[config.mk]
export PLATFORM = asap7
export DESIGN_NAME = uart_bus_bridge
export DESIGN_NICKNAME = d
export VERILOG_FILES = /design/src/rtl/uart_bus_bridge_pkg.sv /design/src/rtl/uart_bus_bridge_resp_shifter.sv /design/src/rtl/uart_bus_bridge.sv
export SDC_FILE = /design/constraint.sdc
export NUM_CORES = 1
export LEC_CHECK = 0
export ABC_AREA = 1
export BUFFER_PORTS_ARGS = -buffer_cell BUFx4_ASAP7_75t_R
export CAP_MARGIN = 20
export CORE_MARGIN = 2
export CORE_UTILIZATION = 30
export CORNER = BC
export DETAILED_ROUTE_END_ITERATION = 16
export GPL_TIMING_DRIVEN = 0
export PLACE_DENSITY_LB_ADDON = 0.25
export SKIP_CTS_REPAIR_TIMING = 1
export SYNTH_ARGS = -nofsm -noshare
export SYNTH_HDL_FRONTEND = slang
export SYNTH_SLANG_ARGS = --single-unit
[constraint.sdc]
# times in ps, capacitances in fF
create_clock -name clk -period 712 [get_ports clk]
set_clock_uncertainty 20 [all_clocks]
set_input_delay 71.2 -clock clk [delete_from_list [all_inputs] [get_ports clk]]
set_output_delay 71.2 -clock clk [all_outputs]
set_load 1 [all_outputs]
[src/rtl/uart_bus_bridge_pkg.sv]
// Shared types and constants for the UART-to-peripheral-bus debug bridge.
package uart_bus_bridge_pkg;

  // Bridge control states.
  typedef enum logic [2:0] {
    CMD   = 3'd0,
    WDATA = 3'd1,
    WR    = 3'd2,
    RD    = 3'd3,
    WAIT  = 3'd4,
    RESP  = 3'd5
  } bridgeState_t;

  localparam int CMD_WRITE_BIT  = 7;
  localparam int BYTES_PER_WORD = 4;

  localparam logic [7:0] DEFAULT_ACK_BYTE = 8'hA5;
  localparam logic [7:0] DEFAULT_ERR_BYTE = 8'hEE;

  // Byte index of the last byte of a word (also the serializer count for a word).
  localparam logic [1:0] WORD_LAST_COUNT = 2'(BYTES_PER_WORD - 1);

  // True when a command byte requests a bus write.
  function automatic logic isWriteCmd(input logic [7:0] cmd);
    return cmd[CMD_WRITE_BIT];
  endfunction

endpackage

[src/rtl/uart_bus_bridge_resp_shifter.sv]
// Response serializer: loads a word (4 bytes) or a single status byte and
// presents it LSB first on a valid/ready byte handshake.
module bridge_resp_shifter
  import uart_bus_bridge_pkg::*;
(
  input  logic        clk,
  input  logic        reset,
  input  logic        load,
  input  logic [31:0] loadData,
  input  logic [1:0]  loadCount,
  output logic [7:0]  outByte,
  output logic        outValid,
  input  logic        outReady,
  output logic        done
);

  logic [31:0] shiftR;
  logic [1:0]  countR;
  logic        validR;
  logic        accept;

  assign accept   = validR & outReady;
  assign outByte  = shiftR[7:0];
  assign outValid = validR;
  // Final byte of the current response is being taken this cycle.
  assign done     = accept & (countR == 2'd0);

  // Load, shift on every accepted byte, drop valid after the last one.
  always_ff @(posedge clk or posedge reset) begin
    if (reset) begin
      shiftR <= 32'h0000_0000;
      countR <= 2'd0;
      validR <= 1'b0;
    end else if (load) begin
      shiftR <= loadData;
      countR <= loadCount;
      validR <= 1'b1;
    end else if (accept) begin
      shiftR <= {8'h00, shiftR[31:8]};
      if (countR == 2'd0) begin
        countR <= 2'd0;
        validR <= 1'b0;
      end else begin
        countR <= countR - 2'd1;
        validR <= 1'b1;
      end
    end else begin
      shiftR <= shiftR;
      countR <= countR;
      validR <= validR;
    end
  end

endmodule

[src/rtl/uart_bus_bridge.sv]
// Debug bus initiator: turns UART command bytes into single-cycle peripheral
// bus reads/writes and returns an ACK, the read word, or an error byte.
module uart_bus_bridge
  import uart_bus_bridge_pkg::*;
#(
  parameter int         ADDR_W   = 2,
  parameter int         TIMEOUT  = 16,
  parameter logic [7:0] ACK_BYTE = DEFAULT_ACK_BYTE,
  parameter logic [7:0] ERR_BYTE = DEFAULT_ERR_BYTE
) (
  input  logic              clk,
  input  logic              reset,
  input  logic [7:0]        rx_byte,
  input  logic              rx_byte_valid,
  output logic              rx_byte_ready,
  output logic [7:0]        tx_byte,
  output logic              tx_byte_valid,
  input  logic              tx_byte_ready,
  output logic              bus_read,
  output logic              bus_write,
  output logic [ADDR_W-1:0] bus_address,
  output logic [31:0]       bus_data_out,
  input  logic              bus_read_valid,
  input  logic [31:0]       bus_data_in
);

  localparam int            TW           = $clog2(TIMEOUT) + 1;
  localparam logic [TW-1:0] TIMEOUT_LAST = TW'(TIMEOUT - 1);
  localparam logic [TW-1:0] TIMEOUT_ONE  = TW'(1);

  bridgeState_t      stateR;
  bridgeState_t      stateNext;
  logic              rxReadyR;
  logic              rxAccept;
  logic [1:0]        byteCountR;
  logic              lastDataByte;
  logic [31:0]       dataR;
  logic [ADDR_W-1:0] addrR;
  logic [31:0]       busDataOutR;
  logic              busReadR;
  logic              busWriteR;
  logic [TW-1:0]     timeoutCountR;
  logic              timeoutExpired;

  logic              readStrobeNext;
  logic              writeStrobeNext;
  logic              loadShifter;
  logic [31:0]       loadData;
  logic [1:0]        loadCount;
  logic              respDone;

  assign rxAccept       = rx_byte_valid & rxReadyR;
  assign lastDataByte   = (byteCountR == WORD_LAST_COUNT);
  assign timeoutExpired = (timeoutCountR == TIMEOUT_LAST);

  assign rx_byte_ready  = rxReadyR;
  assign bus_read       = busReadR;
  assign bus_write      = busWriteR;
  assign bus_address    = addrR;
  assign bus_data_out   = busDataOutR;

  // State register.
  always_ff @(posedge clk or posedge reset) begin
    if (reset) begin
      stateR <= CMD;
    end else begin
      stateR <= stateNext;
    end
  end

  // Next-state, bus strobe requests and response-serializer loads.
  always_comb begin
    stateNext       = stateR;
    readStrobeNext  = 1'b0;
    writeStrobeNext = 1'b0;
    loadShifter     = 1'b0;
    loadData        = 32'h0000_0000;
    loadCount       = 2'd0;
    case (stateR)
      CMD: begin
        if (rxAccept) begin
          if (isWriteCmd(rx_byte)) begin
            stateNext = WDATA;
          end else begin
            stateNext      = RD;
            readStrobeNext = 1'b1;
          end
        end else begin
          stateNext = CMD;
        end
      end
      WDATA: begin
        // Strobe is raised on the same edge that takes the 4th data byte.
        if (rxAccept && lastDataByte) begin
          stateNext       = WR;
          writeStrobeNext = 1'b1;
        end else begin
          stateNext = WDATA;
        end
      end
      WR: begin
        loadShifter = 1'b1;
        loadData    = {24'h00_0000, ACK_BYTE};
        loadCount   = 2'd0;
        stateNext   = RESP;
      end
      RD: begin
        stateNext = WAIT;
      end
      WAIT: begin
        // Read data takes priority over a timeout in the same cycle.
        if (bus_read_valid) begin
          loadShifter = 1'b1;
          loadData    = bus_data_in;
          loadCount   = WORD_LAST_COUNT;
          stateNext   = RESP;
        end else if (timeoutExpired) begin
          loadShifter = 1'b1;
          loadData    = {24'h00_0000, ERR_BYTE};
          loadCount   = 2'd0;
          stateNext   = RESP;
        end else begin
          stateNext = WAIT;
        end
      end
      RESP: begin
        if (respDone) begin
          stateNext = CMD;
        end else begin
          stateNext = RESP;
        end
      end
      default: begin
        stateNext = CMD;
      end
    endcase
  end

  // Registered handshake ready and single-cycle bus strobes.
  always_ff @(posedge clk or posedge reset) begin
    if (reset) begin
      rxReadyR  <= 1'b0;
      busReadR  <= 1'b0;
      busWriteR <= 1'b0;
    end else begin
      rxReadyR  <= (stateNext == CMD) || (stateNext == WDATA);
      busReadR  <= readStrobeNext;
      busWriteR <= writeStrobeNext;
    end
  end

  // Command address capture; bus_address holds between transactions.
  always_ff @(posedge clk or posedge reset) begin
    if (reset) begin
      addrR <= '0;
    end else if ((stateR == CMD) && rxAccept) begin
      addrR <= rx_byte[ADDR_W-1:0];
    end else begin
      addrR <= addrR;
    end
  end

  // Write-data byte counter: restarts at each command, counts accepted data bytes.
  always_ff @(posedge clk or posedge reset) begin
    if (reset) begin
      byteCountR <= 2'd0;
    end else if ((stateR == CMD) && rxAccept) begin
      byteCountR <= 2'd0;
    end else if ((stateR == WDATA) && rxAccept) begin
      byteCountR <= byteCountR + 2'd1;
    end else begin
      byteCountR <= byteCountR;
    end
  end

  // Little-endian data assembly; bus_data_out only changes when the word completes.
  always_ff @(posedge clk or posedge reset) begin
    if (reset) begin
      dataR       <= 32'h0000_0000;
      busDataOutR <= 32'h0000_0000;
    end else if ((stateR == WDATA) && rxAccept) begin
      dataR <= {rx_byte, dataR[31:8]};
      if (lastDataByte) begin
        busDataOutR <= {rx_byte, dataR[31:8]};
      end else begin
        busDataOutR <= busDataOutR;
      end
    end else begin
      dataR       <= dataR;
      busDataOutR <= busDataOutR;
    end
  end

  // Read timeout counter: cleared while strobing, saturating count while waiting.
  always_ff @(posedge clk or posedge reset) begin
    if (reset) begin
      timeoutCountR <= '0;
    end else if (stateR == RD) begin
      timeoutCountR <= '0;
    end else if ((stateR == WAIT) && !timeoutExpired) begin
      timeoutCountR <= timeoutCountR + TIMEOUT_ONE;
    end else begin
      timeoutCountR <= timeoutCountR;
    end
  end

  bridge_resp_shifter uRespShifter (
    .clk       (clk),
    .reset     (reset),
    .load      (loadShifter),
    .loadData  (loadData),
    .loadCount (loadCount),
    .outByte   (tx_byte),
    .outValid  (tx_byte_valid),
    .outReady  (tx_byte_ready),
    .done      (respDone)
  );

endmodule

[asap7_excerpts/config.mk]
# Excerpt of asap7/config.mk
# A value set with ?= is a default, which the design's own settings replace.
export DONT_USE_CELLS          = *x1p*_ASAP7* *xp*_ASAP7*
export DONT_USE_CELLS          += SDF* ICG*
export MIN_ROUTING_LAYER       ?= M2
export MIN_CLK_ROUTING_LAYER   ?= M4
export MAX_ROUTING_LAYER       ?= M7
[asap7_excerpts/tech.lef]
# Excerpt of asap7/lef/asap7_tech_1x_201209.lef
LAYER M1
  TYPE ROUTING ;
  DIRECTION VERTICAL ;
  PITCH 0.036 ;
  WIDTH 0.018 ;
END M1
LAYER M2
  TYPE ROUTING ;
  DIRECTION HORIZONTAL ;
  WIDTH 0.018 ;
  PITCH 0.045 0.036 ;
END M2
LAYER M3
  TYPE ROUTING ;
  DIRECTION VERTICAL ;
  PITCH 0.036 ;
  WIDTH 0.018 ;
END M3
LAYER M4
  TYPE ROUTING ;
  DIRECTION HORIZONTAL ;
  PITCH 0.048 ;
  WIDTH 0.024 ;
END M4
LAYER M5
  TYPE ROUTING ;
  DIRECTION VERTICAL ;
  PITCH 0.048 ;
  WIDTH 0.024 ;
END M5
LAYER M6
  TYPE ROUTING ;
  DIRECTION HORIZONTAL ;
  PITCH 0.064 ;
  WIDTH 0.032 ;
END M6
LAYER M7
  TYPE ROUTING ;
  DIRECTION VERTICAL ;
  PITCH 0.064 ;
  WIDTH 0.032 ;
  TYPE ROUTING ;
  DIRECTION VERTICAL ;
END M7
# Excerpt of asap7/lef/asap7sc7p5t_28_R_1x_220121a.lef
SITE asap7sc7p5t
  CLASS CORE ;
  SIZE 0.054 BY 0.270 ;
END asap7sc7p5t
[asap7_excerpts/setRC.tcl]
# Excerpt of asap7/setRC.tcl
# kohm/um and fF/um, for estimates until the routed wires are extracted.
set_layer_rc -layer M2 -resistance 4.62311E-02 -capacitance 1.84542E-01
set_layer_rc -layer M3 -resistance 3.63251E-02 -capacitance 1.53955E-01
set_layer_rc -layer M4 -resistance 2.03083E-02 -capacitance 1.89434E-01
set_layer_rc -layer M5 -resistance 1.93005E-02 -capacitance 1.71593E-01
set_layer_rc -layer M6 -resistance 1.18619E-02 -capacitance 1.76146E-01
set_layer_rc -layer M7 -resistance 1.25311E-02 -capacitance 1.47030E-01
set_wire_rc -signal -resistance 3.23151E-02 -capacitance 1.73323E-01
set_wire_rc -clock -resistance 5.13971E-02 -capacitance 1.44549E-01
[asap7_excerpts/cells.lib]
/* Parts of the Liberty data used for synthesis and timing (excerpt, values as in the source). It
   holds, for a selection of cell families, the type with the most total area after synthesis (run
   1). It also covers part of the worst setup path after layout (run 1). Some of that path's arcs
   have their delay table, in full. Where several tables fit an arc's edges, the slowest sets its
   delay; tables that set no delay on this path are left out. Units and nominal conditions, the same
   in each file, are given once. Everything else is left out. */
/* asap7/lib/NLDM/asap7sc7p5t_AO_RVT_FF_nldm_211120.lib.gz */
library (asap7sc7p5t_AO_RVT_FF_nldm_211120) {
  delay_model : table_lookup;
  capacitive_load_unit (1,ff);
  leakage_power_unit : "1pW";
  time_unit : "1ps";
  voltage_unit : "1V";
  nom_temperature : 0;
  nom_voltage : 0.77;
  operating_conditions (PVT_0P77V_0C) {
    process : 1;
    temperature : 0;
    voltage : 0.77;
  }
  lu_table_template (delay_template_7x7_x1) {
    variable_1 : input_net_transition;
    variable_2 : total_output_net_capacitance;
  }
  cell (AO21x1_ASAP7_75t_R) {
    area : 0.08748;
    leakage_power () {
      value : 82.0151;
    }
    pin (Y) {
      direction : output;
      function : "(A1 * A2) + (B)";
    }
    pin (A1) {
      direction : input;
      capacitance : 0.620008;
    }
    pin (A2) {
      direction : input;
      capacitance : 0.634173;
    }
    pin (B) {
      direction : input;
      capacitance : 0.634463;
    }
  }
  cell (AOI21x1_ASAP7_75t_R) {
    area : 0.11664;
    pin (Y) {
      direction : output;
      function : "(!A1 * !B) + (!A2 * !B)";
      timing () {
        related_pin : "B";
        timing_sense : negative_unate;
        timing_type : combinational;
        when : "(A1 * !A2)";
        cell_fall (delay_template_7x7_x1) {
          index_1 ("5, 10, 20, 40, 80, 160, 320");
          index_2 ("0.36, 0.72, 1.44, 2.88, 5.76, 11.52, 23.04");
          values ( \
            "4.49521, 5.20291, 6.55455, 9.24786, 14.3432, 24.3733, 44.3596", \
            "5.55736, 6.48864, 8.12205, 10.7903, 15.9704, 26.0171, 45.893", \
            "6.92996, 8.177, 10.2935, 13.6661, 19.081, 29.1646, 49.1058", \
            "8.7669, 10.3678, 13.1575, 17.6704, 24.6527, 35.6503, 55.5246", \
            "11.2195, 13.2521, 16.8531, 22.5878, 32.0359, 46.455, 68.7293", \
            "14.1036, 16.7391, 21.3972, 29.1406, 41.4509, 60.7632, 90.0763", \
            "16.8282, 20.3894, 26.6167, 36.9627, 53.321, 79.154, 118.192" \
          );
        }
      }
    }
    pin (A1) {
      direction : input;
      capacitance : 1.23979;
    }
    pin (A2) {
      direction : input;
      capacitance : 1.08977;
    }
    pin (B) {
      direction : input;
      capacitance : 1.24162;
    }
  }
}
/* asap7/lib/NLDM/asap7sc7p5t_INVBUF_RVT_FF_nldm_220122.lib.gz */
library (asap7sc7p5t_INVBUF_RVT_FF_nldm_211120) {
  lu_table_template (delay_template_7x7_x1) {
    variable_1 : input_net_transition;
    variable_2 : total_output_net_capacitance;
  }
  cell (BUFx6f_ASAP7_75t_R) {
    area : 0.1458;
    pin (Y) {
      direction : output;
      function : "A";
      timing () {
        related_pin : "A";
        timing_sense : positive_unate;
        timing_type : combinational;
        cell_fall (delay_template_7x7_x1) {
          index_1 ("5, 10, 20, 40, 80, 160, 320");
          index_2 ("2.88, 5.76, 11.52, 23.04, 46.08, 92.16, 184.32");
          values ( \
            "11.6621, 13.293, 16.0337, 20.8956, 30.1405, 48.369, 84.7359", \
            "13.3651, 14.9841, 17.745, 22.5971, 31.841, 50.0699, 86.4332", \
            "16.4406, 18.0847, 20.795, 25.6444, 34.9128, 53.1437, 89.5148", \
            "20.8547, 22.59, 25.426, 30.38, 39.6808, 57.9089, 94.2168", \
            "27.0463, 28.9333, 31.9833, 37.1106, 46.4456, 64.7215, 101.006", \
            "35.7222, 37.8226, 41.1084, 46.4533, 55.8543, 74.0139, 110.301", \
            "48.2373, 50.5824, 54.2681, 60.1279, 69.7688, 87.9994, 124.265" \
          );
        }
      }
    }
    pin (A) {
      direction : input;
      capacitance : 1.33316;
    }
  }
  cell (INVx1_ASAP7_75t_R) {
    area : 0.04374;
    leakage_power () {
      value : 32.6162;
    }
    pin (Y) {
      direction : output;
      function : "!A";
    }
    pin (A) {
      direction : input;
      capacitance : 0.683716;
    }
  }
  cell (INVx4_ASAP7_75t_R) {
    area : 0.08748;
    pin (Y) {
      direction : output;
      function : "!A";
      timing () {
        related_pin : "A";
        timing_sense : negative_unate;
        timing_type : combinational;
        cell_fall (delay_template_7x7_x1) {
          index_1 ("5, 10, 20, 40, 80, 160, 320");
          index_2 ("2.88, 5.76, 11.52, 23.04, 46.08, 92.16, 184.32");
          values ( \
            "4.56909, 6.31053, 9.6692, 16.4272, 29.8841, 56.7932, 110.66", \
            "5.67323, 7.83062, 11.2904, 18.0819, 31.5197, 58.4424, 112.362", \
            "7.1301, 9.94438, 14.2799, 21.2275, 34.5798, 61.6014, 115.509", \
            "8.92144, 12.7233, 18.5092, 27.2137, 41.056, 68.0348, 121.801", \
            "11.0377, 16.0549, 23.7121, 35.4565, 53.0595, 80.7491, 134.192", \
            "13.2269, 19.9638, 30.1492, 45.7458, 69.2429, 104.854, 160.627", \
            "14.8096, 23.8453, 37.647, 58.6585, 90.0325, 136.844, 208.009" \
          );
        }
      }
    }
    pin (A) {
      direction : input;
      capacitance : 2.5933;
    }
  }
}
/* asap7/lib/NLDM/asap7sc7p5t_SIMPLE_RVT_FF_nldm_211120.lib.gz */
library (asap7sc7p5t_SIMPLE_RVT_FF_nldm_250407) {
  cell (NOR2x1_ASAP7_75t_R) {
    area : 0.08748;
    cell_leakage_power : 45.8729;
    leakage_power () {
      value : 45.8729;
    }
    pin (Y) {
      direction : output;
      function : "(!A * !B)";
    }
    pin (A) {
      direction : input;
      capacitance : 1.08944;
    }
    pin (B) {
      direction : input;
      capacitance : 1.10419;
    }
  }
}
/* asap7/lib/NLDM/asap7sc7p5t_SEQ_RVT_FF_nldm_220123.lib */
library (asap7sc7p5t_SEQ_RVT_FF_nldm_220123) {
  cell (DFFASRHQNx1_ASAP7_75t_R) {
    area : 0.37908;
    leakage_power () {
      value : 190.671;
    }
    pin (QN) {
      direction : output;
      function : "IQN";
    }
    pin (CLK) {
      direction : input;
      capacitance : 0.503152;
    }
    pin (D) {
      direction : input;
      capacitance : 0.623429;
    }
    pin (RESETN) {
      direction : input;
      capacitance : 0.802909;
    }
    pin (SETN) {
      direction : input;
      capacitance : 1.16446;
    }
    ff (IQN,IQNN) {
      clear : "!SETN";
      clocked_on : "CLK";
      next_state : "!D";
      preset : "!RESETN";
    }
  }
}
**The excerpt's cells in the synthesized netlist (run 1)**

Cells by type:

| cell type | count | total area (µm²) |
|---|---|---|
| DFFASRHQNx1 | 106 | 40.182 |
| NOR2x1 | 76 | 6.648 |
| AO21x1 | 64 | 5.599 |
| INVx1 | 96 | 4.199 |
| AOI21x1 | 32 | 3.732 |
| BUFx6f | 3 | 0.437 |
| INVx4 | 2 | 0.175 |
| types not in the excerpt (19) | 153 | 15.892 |
| total | 532 | 76.866 |

**Slew, load and delay along the final worst setup path (run 1)**

With extracted wires. A load is pins plus wire; the timer also models wire resistance, so a delay can differ from the table's value at that load.

- Path kind: reg2reg
- Clock arrival at the launching flip-flop: 51.5 ps

Arcs:

| cell type | arc | edge in and out | input wire delay (ps) | input slew (ps) | output load (fF) | cell delay (ps) | arrival at the output (ps) |
|---|---|---|---|---|---|---|---|
| DFFASRHQNx1 | CLK to QN | rise to fall | 0.0 | 23.7 | 4.84 | 58.1 | 109.6 |
| INVx1 | A to Y | fall to rise | 0.6 | 38.6 | 1.36 | 14.7 | 124.9 |
| AND3x1 | A to Y | rise to rise | 0.1 | 17.6 | 5.28 | 32.5 | 157.5 |
| AOI21x1 | B to Y | rise to fall | 0.6 | 37.3 | 1.40 | 12.6 | 170.6 |
| BUFx6f | A to Y | fall to fall | 0.1 | 15.7 | 7.96 | 17.4 | 188.1 |
| NAND2x2 | B to Y | fall to rise | 1.0 | 11.4 | 4.95 | 13.3 | 202.4 |
| INVx4 | A to Y | rise to fall | 0.1 | 21.8 | 14.08 | 14.4 | 217.0 |
| BUFx6f | A to Y | fall to fall | 1.3 | 24.8 | 13.89 | 21.7 | 240.0 |
| OAI21x1 | A1 to Y | fall to rise | 2.7 | 18.8 | 0.70 | 11.3 | 254.0 |

- Arrival: 254.0 ps
- Data required time: 730.9 ps
- Setup slack: 476.8 ps

==> impl_metrics.py, run 1 <==
metrics = {
    "run_status": {
        "status": "finished clean",
    },
    "final_layout": {
        "fin_nets": 785,
        "area_growth_pct": 26.3,
        "drive_above_1_share_pct": 23.6,
        "nFillCells": 1334,
        "n_antenna_cell": 0,
        "fin_area_um2": 97.1,
        "stdcell_count": 861,
    },
    "worst_setup_path": {
        "arrival_ps": 254,
        "cpPeakStageDelay_ps": 58,
        "crit_family": "buffers and inverters",
        "crit_type": "flop to flop",
        "critical-path-slowest-cell": "DFFASRHQNx1",
        "critPathBufInv": 4,
        "critPathMaxFanout": 10,
        "cp.required_ps": 731,
        "endpoint_kind": "flop",
        "crit_path_frequent_cell": "BUFx6f",
        "worstPathCellList": "INVx1 -> AND3x1 -> AOI21x1 -> BUFx6f -> NAND2x2 -> INVx4 -> BUFx6f -> OAI21x1",
        "start_kind": "flop",
    },
    "route": {
        "drtIter0Drc": 121,
        "routed_wl_um": 1630,
        "m2_length_um": 639,
        "drcViolationCount": 0,
        "top_layer": "M5",
        "drt-wirelength-per-cell_um": 1.89,
        "firstDrtPassIters": 4,
        "final_antenna_net_count": 0,
        "wl_m4_um": 171,
        "viasPerCell": 5.58,
        "dr_wl_m3_um": 769,
        "via_count": 4806,
    },
    "die": {
        "top_level_ports": 91,
        "die-area_um2": 400,
        "die_w_um": 20.0,
        "row_count": 58,
        "coreArea_um2": 249,
        "initial_core_util_pct": 30.8,
        "die_h_um": 20.0,
    },
    "clock_tree": {
        "cts_buffers": 9,
        "cts_sinks": 106,
        "cts_tree": "built",
        "root_buffer": "BUFx4",
        "clock_latency_ps": 52,
        "max-clock-path-buffers": 2,
        "path_clk_slew_ps": 24,
        "cts.htree.levels": 3,
    },
    "timing": {
        "setup_viol": 0,
        "finalHoldViolCount": 0,
        "finalMaxSlewViolations": 0,
        "fin_crit_ps": 235,
        "slew_headroom_pct": 67.6,
        "fmax_mhz": 4250,
        "min_period_over_period_pct": 33.0,
        "fin_tns_setup_ps": 0,
        "rsz0062_at_grt": "false",
        "worst_slew_pin_slew_ps": 104,
    },
    "power_and_ir_drop": {
        "power.density_mw_per_mm2": 9350,
        "finalPower_uw": 908,
        "leakage_nw": 46.2,
        "ir_drop_mv": 2.10,
    },
    "grt": {
        "globalRouteOverflowTotal": 0,
        "grt_use_total_pct": 5.01,
        "grt_max_degree": 40,
        "grt_pass1_vias": 4662,
        "grt_pass1_wl_um": 2550,
    },
    "min_path": {
        "min_path_type": "input port to flop",
    },
    "yosys": {
        "synth_cells": 532,
        "yosysSeqAreaShare_pct": 52.3,
        "synth.distinct_cells": 26,
        "syn_avg_cell_area_um2": 0.144,
        "ys_seq_elements": 106,
        "synth.cell_area_um2": 76.9,
        "synth-warning-count": 1,
    },
    "place": {
        "dpl_cell_area_um2": 94.7,
        "place_hpwl_um": 1270,
        "gp_congestion": 0.535,
        "dp_cells": 845,
        "port_buffers": 90,
    },
    "job": {
        "drv_cap": 0,
    },
}
-- flip-flops by register name, indices dropped and copies added (netlist names) --
| signal | flops |
|---|---|
| bus_address | 2 |
| bus_data_out | 32 |
| bus_read | 1 |
| bus_write | 1 |
| byteCountR | 2 |
| dataR | 24 |
| rx_byte_ready | 1 |
| stateR | 3 |
| timeoutCountR | 5 |
| uRespShifter.countR | 2 |
| uRespShifter.outValid | 1 |
| uRespShifter.shiftR | 32 |
-- kinds of logic after synthesis --
| group | Yosys count | share of synthesized area (%) |
|---|---|---|
| and+or+nand+nor | 163 | 20.9 |
| buffers and inverters | 133 | 9.47 |
| other | 1 | 0.0569 |
| DFF | 106 | 52.3 |
| AOI/OAI and AO/OA | 129 | 17.3 |
-- final timing paths --
check / start / end / slack, ps / cells after the start
max: stateR[1] / uRespShifter.shiftR[12] / 477 / 8
min: rx_byte[7] / bus_read / 10 / 2
max reg2reg: stateR[1] / uRespShifter.shiftR[12] / 477 / 8
min reg2reg: uRespShifter.shiftR[30] / uRespShifter.shiftR[30] / 18 / 1
max in group asynchronous: reset / uRespShifter.shiftR[18] / 575 / 4
min in group asynchronous: reset / bus_address[1] / 15 / 2
-- cell usage in the layout, fill, tap and decap left out, types with 19 or more instances in the layout --
| cell type | count |
|---|---|
| TIEHIx1 | 106 |
| INVx1 | 95 |
| AOI21x1 | 32 |
| DFFASRHQNx1 | 106 |
| OAI21x1 | 28 |
| NOR2x1 | 76 |
| BUFx4 | 99 |
| NAND2x1 | 28 |
| AO21x1 | 64 |
| AND2x2 | 19 |
| BUFx2 | 23 |
-- final cells by class --
| type | instances | area (µm²) | share of cell area (%) |
|---|---|---|---|
| Buffer | 32 | 2.73 | 2.81 |
| Clock buffer | 10 | 1.09 | 1.13 |
| Sequential cell | 106 | 40.2 | 41.4 |
| Multi-Input combinational cell | 292 | 29.4 | 30.2 |
| Clock inverter | 6 | 1.30 | 1.34 |
| Tap cell | 116 | 3.38 | 3.48 |
| Tie cell | 106 | 4.64 | 4.78 |
| Inverter | 101 | 4.58 | 4.72 |
| Timing Repair Buffer | 92 | 9.83 | 10.1 |
-- metrics by stage --
| step | util (%) | worst slack, ps | hold slack [ps] |
|---|---|---|---|
| 2_1_floorplan | - | 426 | 16.9 |
| 3_3_place_gp | 37.7 | 346 | 18.0 |
| 3_5_place_dp | 38.0 | 456 | 18.4 |
| 4_1_cts | 38.9 | 477 | 7.84 |
| 5_1_grt | 38.9 | 468 | 5.84 |
| 6_report | 38.9 | 477 | 9.50 |
-- cells in the mapped netlist --
library cell	instances	area share, %
AND2x2	19	2.2
AND3x1	10	1.1
AND3x2	1	0.13
AO21x1	64	7.3
AO31x2	1	0.30
AOI21x1	32	4.9
BUFx2	23	2.2
BUFx3	3	0.34
BUFx4f	3	0.46
BUFx6f	3	0.57
DFFASRHQNx1	106	52
INVx1	96	5.5
INVx2	3	0.23
INVx4	2	0.23
NAND2x1	28	3.2
NAND2x2	4	0.76
NAND3x1	18	3.8
NOR2x1	76	8.6
NOR2x2	2	0.38
NOR3x1	1	0.21
OA211x2	1	0.15
OA21x2	2	0.27
OAI21x1	28	4.2
OAI22x1	1	0.19
OR4x1	4	0.53
TIEHIx1	1	0.057
-- layer usage --
layer | vias up | global-route usage [%]
M5 | 0 | 1.25
M7 | - | 0
M4 | 47 | 3.20
M1 | 1945 | -
M3 | 180 | 9.61
M2 | 2634 | 10.6
M6 | 0 | 0
-- where the power goes --
| group | internal (mW) | switching [mW] | leakage, nW | total (mW) |
|---|---|---|---|---|
| combinational | 0.184 | 0.226 | 33.1 | 0.410 |
| sequential | 0.306 | 0.0623 | 11.7 | 0.368 |
| clock | 0.0450 | 0.0853 | 1.37 | 0.130 |
| total | 0.535 | 0.373 | 46.2 | 0.908 |
(Power assumes the default switching activity.)
==> run 2: changes to the inputs <==
Clock period 712 ps to 240 ps, I/O delays scaled along.
==> run 2 against run 1 <==
Count of clock-buffer cells in the layout unchanged. Flip-flop and latch count is the same. Global-route usage did not move. Total power grew to 3.0 times the previous value. Critical path type unchanged. Largest cell class unchanged.
==> impl_metrics.py, run 2 (synthesized netlist as in run 1, its figures left out) <==
metrics = {
    "route": {
        "wl_m4_um": 134,
        "m2_length_um": 688,
        "via_count": 5368,
        "dr_wl_m3_um": 816,
        "final_antenna_net_count": 0,
        "drtIter0Drc": 143,
        "drcViolationCount": 0,
        "firstDrtPassIters": 4,
        "viasPerCell": 5.52,
        "drt-wirelength-per-cell_um": 1.75,
        "routed_wl_um": 1700,
    },
    "timing": {
        "slew_headroom_pct": 76.1,
        "finalMaxSlewViolations": 0,
        "min_period_over_period_pct": 96.2,
        "worst_slew_pin_slew_ps": 76.5,
        "fin_tns_setup_ps": 0,
        "setup_viol": 0,
        "fin_crit_ps": 231,
        "fmax_mhz": 4330,
        "rsz0062_at_grt": "false",
        "finalHoldViolCount": 0,
    },
    "grt": {
        "grt_pass1_vias": 4662,
        "globalRouteOverflowTotal": 0,
        "grt_max_degree": 40,
        "grt_use_total_pct": 5.01,
        "grt_pass1_wl_um": 2550,
    },
    "die": {
        "die_w_um": 20.0,
        "die_h_um": 20.0,
        "top_level_ports": 91,
        "initial_core_util_pct": 30.8,
        "die-area_um2": 400,
        "row_count": 58,
        "coreArea_um2": 249,
    },
    "place": {
        "dpl_cell_area_um2": 94.7,
        "gp_congestion": 0.535,
        "place_hpwl_um": 1270,
        "dp_cells": 845,
        "port_buffers": 90,
    },
    "final_layout": {
        "final_common_cell": "BUFx2",
        "area_growth_pct": 36.9,
        "fin_util_pct": 42.2,
        "fin_area_um2": 105,
        "final_cell_mix": "133 x BUFx2, 106 x DFFASRHQNx1, 106 x TIEHIx1, 99 x BUFx4, 95 x INVx1",
        "fin_nets": 896,
        "stdcell_count": 972,
        "drive_above_1_share_pct": 33.5,
        "n_antenna_cell": 0,
    },
    "worst_setup_path": {
        "crit_type": "flop to flop",
        "r2r-start": "stateR[2]",
        "endpoint_kind": "flop",
        "reg2reg_to": "dataR[29]",
        "start_kind": "flop",
        "r2r_cells": 8,
        "critPathCapture": "dataR[29]",
        "arrival_ps": 251,
        "cp-startpoint": "stateR[2]",
        "cp.required_ps": 261,
        "rrSetupSlack_ps": 9,
        "critPathMaxFanout": 10,
    },
    "clock_tree": {
        "cts_tree": "built",
        "cts_buffers": 9,
        "path_clk_slew_ps": 24,
        "cts_sinks": 106,
        "root_buffer": "BUFx4",
        "clock_latency_ps": 52,
        "max-clock-path-buffers": 2,
        "cts.htree.levels": 3,
    },
    "power_and_ir_drop": {
        "power.density_mw_per_mm2": 26200,
        "ir_drop_mv": 6.31,
        "finalPower_mw": 2.76,
        "leakage_nw": 51.6,
    },
    "min_path": {
        "min_path_type": "input port to flop",
    },
    "run_status": {
        "status": "finished clean",
    },
    "job": {
        "drv_cap": 0,
    },
}
## run 2: cell count changes in the layout (fill, tap and decap cells not counted)
cell	delta
BUFx2	+110
BUFx3	+1
## run 2: final cells by class
cell class / count / area (µm²)
Clock inverter: 6 / 1.30
Timing Repair Buffer: 203 / 17.9
Inverter: 101 / 4.58
Tap cell: 116 / 3.38
Multi-Input combinational cell: 292 / 29.4
Buffer: 32 / 2.73
Sequential cell: 106 / 40.2
Tie cell: 106 / 4.64
Fill cell: 1342 / 144
Clock buffer: 10 / 1.09
## run 2: through the flow
stage	hold slack [ps]	setup slack [ps]
floorplan	-0.252	0.764
global placement	18.0	-78.8
detailed placement	18.4	9.31
CTS	-39.4	4.59
global route	0.400	1.76
finish	2.35	9.18
## run 2: critical path, stage by stage (launching register included)
cell         delay, ps
DFFASRHQNx1         63
AND3x1              22
BUFx4f              18
NAND2x2             24
INVx4               14
BUFx6f              20
NOR2x1               9
AO21x1              12
BUFx2               12
## run 2: routing by layer
layer	global-route usage, %	part of all wire (%)	up-vias
M7	0	0	-
M6	0	0	0
M5	1.25	3.5	0
M4	3.20	7.9	45
M3	9.61	48	198
M2	10.6	41	2958
M1	-	-	2167
## run 2: how the worst min path moves through the flow
stage               slack (ps)                     from                 endpoint  cells past startpoint
floorplan                 -0.3               rx_byte[7]                 bus_read                      1
global placement            18  uRespShifter.shiftR[27]  uRespShifter.shiftR[27]                      1
detailed placement          18  uRespShifter.shiftR[30]  uRespShifter.shiftR[30]                      1
CTS                        -39               rx_byte[7]                 bus_read                      2
global route               0.4           bus_data_in[7]   uRespShifter.shiftR[7]                      5
finish                       2          bus_data_in[10]  uRespShifter.shiftR[10]                      6
## run 2: where the power goes
| group | switching (mW) | internal [mW] | total [mW] | leakage, nW |
|---|---|---|---|---|
| logic | 0.687 | 0.592 | 1.28 | 38.5 |
| registers | 0.185 | 0.907 | 1.09 | 11.7 |
| clock network | 0.253 | 0.134 | 0.387 | 1.37 |
| total | 1.13 | 1.63 | 2.76 | 51.6 |
==> run 3: changes to the inputs <==
Settings changed: MAX_ROUTING_LAYER set to M5.
==> run 3 against run 2 <==
First-iteration DRC count is 1.4% lower. Hold slack got worse by 0.18 ps. Utilization is essentially flat. Count of clock-buffer cells in the layout unchanged. Global-route usage up 1.5 points. Total power barely moved. Clock power about the same. Register-to-register slack is essentially flat. Cell count increased by 0.10%. Sequential share of layout area barely moved. Routed wire length barely moved. Critical endpoint unchanged. Sequential power about the same.
==> impl_metrics.py, run 3 (synthesized netlist as in run 1, its figures left out) <==
metrics = {
    "power_and_ir_drop": {
        "finalPower_mw": 2.76,
        "ir_drop_mv": 6.31,
        "p_clk_share_pct": 14.1,
        "p_seq_share_pct": 39.6,
        "power.density_mw_per_mm2": 26200,
        "netSwitchingFraction_pct": 40.8,
        "comb_power_share_pct": 46.3,
        "leakage_nw": 51.6,
        "internal_power_mw": 1.63,
        "p_sw_mw": 1.13,
    },
    "final_layout": {
        "n_antenna_cell": 0,
        "drive_above_1_share_pct": 33.6,
        "fin_util_pct": 42.2,
        "final-seq-area_um2": 40.2,
        "final_common_cell": "BUFx2",
        "nFillCells": 1341,
        "area_growth_pct": 37.0,
        "fin_nets": 897,
        "multi_input_area_um2": 29.4,
        "fin_area_um2": 105,
        "final_cell_mix": "134 x BUFx2, 106 x DFFASRHQNx1, 106 x TIEHIx1, 99 x BUFx4, 95 x INVx1",
        "stdcell_count": 973,
    },
    "timing": {
        "worst_slew_pin_slew_ps": 73.2,
        "post-route-worst-setup-slack_ps": 8.73,
        "finalHoldViolCount": 0,
        "holdWs_ps": 2.17,
        "setup_viol": 0,
        "finalMaxSlewViolations": 0,
        "min_period_over_period_pct": 96.4,
        "rsz0062_at_grt": "false",
        "fin_tns_setup_ps": 0,
        "fmax_mhz": 4320,
        "slew_headroom_pct": 77.1,
        "fin_crit_ps": 231,
    },
    "job": {
        "drv_cap": 0,
    },
    "run_status": {
        "status": "finished clean",
    },
    "die": {
        "die_w_um": 20.0,
        "die_h_um": 20.0,
        "top_level_ports": 91,
        "initial_core_util_pct": 30.8,
        "row_count": 58,
        "coreArea_um2": 249,
        "die-area_um2": 400,
    },
    "worst_setup_path": {
        "start_kind": "flop",
        "arrival_ps": 251,
        "endpoint_kind": "flop",
        "critPathMaxFanout": 10,
        "cp.required_ps": 260,
        "critical-path-slowest-cell": "DFFASRHQNx1",
        "crit_family": "buffers and inverters",
        "critPathBufInv": 4,
        "cpPeakStageDelay_ps": 63,
        "worstPathCellList": "AND3x1 -> BUFx4f -> NAND2x2 -> INVx4 -> BUFx6f -> NOR2x1 -> AO21x1 -> BUFx2",
        "crit_type": "flop to flop",
    },
    "route": {
        "via_count": 5382,
        "m2_length_um": 681,
        "drt-wirelength-per-cell_um": 1.74,
        "routed_wl_um": 1700,
        "dr_wl_m3_um": 819,
        "wl_m4_um": 136,
        "drcViolationCount": 0,
        "firstDrtPassIters": 4,
        "viasPerCell": 5.53,
        "drtIter0Drc": 141,
        "final_antenna_net_count": 0,
    },
    "grt": {
        "grt_use_total_pct": 6.54,
        "grt_pass1_vias": 4673,
        "grt_max_degree": 40,
        "globalRouteOverflowTotal": 0,
        "grt_pass1_wl_um": 2550,
    },
    "place": {
        "place_hpwl_um": 1270,
        "port_buffers": 90,
        "dp_cells": 845,
        "dpl_cell_area_um2": 94.7,
        "gp_congestion": 0.575,
        "dp_slack_ps": 9.20,
    },
    "min_path": {
        "min_path_type": "input port to flop",
    },
    "clock_tree": {
        "path_clk_slew_ps": 26,
        "cts_buffers": 9,
        "cts_sinks": 106,
        "cts_tree": "built",
        "root_buffer": "BUFx4",
        "cts.htree.levels": 3,
        "max-clock-path-buffers": 2,
        "clock_latency_ps": 53,
    },
}
[run 3: cell types whose count changed in the layout (fill, tap and decap cells not counted)]
| cell | before | now |
|---|---|---|
| BUFx2 | 133 | 134 |
[run 3: path summary, 6_finish.rpt]
kind	start	endpoint	slack [ps]	cells past startpoint
worst max-delay path	stateR[2]	dataR[29]	9	8
worst min-delay path	bus_data_in[24]	uRespShifter.shiftR[24]	2	6
worst max register to register	stateR[2]	dataR[29]	9	8
worst min register to register	uRespShifter.shiftR[29]	uRespShifter.shiftR[29]	19	1
max in group asynchronous	reset	uRespShifter.shiftR[1]	126	7
min in group asynchronous	reset	dataR[25]	3	5
[run 3: worst register-to-register path: cells and delay by family, from the launching register on]
kind                   cells  stage delay (ps)
buffers and inverters      4               66
AO/OA/AOI/OAI              1               12
flip-flops                 1               63
AND/OR/NAND/NOR            3               58
[run 3: area by class of cell]
type	instances	area share, %
tie cells	106	4.40
well taps	116	3.21
clock inverters	6	1.23
multi-input cells	292	27.9
plain buffers	32	2.59
clock buffers	10	1.04
flip-flops and latches	106	38.2
repair buffers	204	17.1
inverters	101	4.35
[run 3: power by group through the flow]
stage / Clock, mW / Sequential, mW / Combinational [mW]
floorplan: 0 / 1.10 / 0.986
global placement: 0 / 1.12 / 1.22
detailed placement: 0 / 1.11 / 1.23
CTS: 0.396 / 1.09 / 1.24
global route: 0.414 / 1.11 / 1.36
finish: 0.389 / 1.09 / 1.28
[run 3: per-layer routing]
metal | track usage (%) | up-vias | part of all wire (%)
M4 | 2.91 | 43 | 8.0
M2 | 10.9 | 2968 | 40
M1 | - | 2169 | -
M7 | - | - | 0
M3 | 9.57 | 202 | 48
M5 | 1.28 | 0 | 3.5
M6 | - | 0 | 0
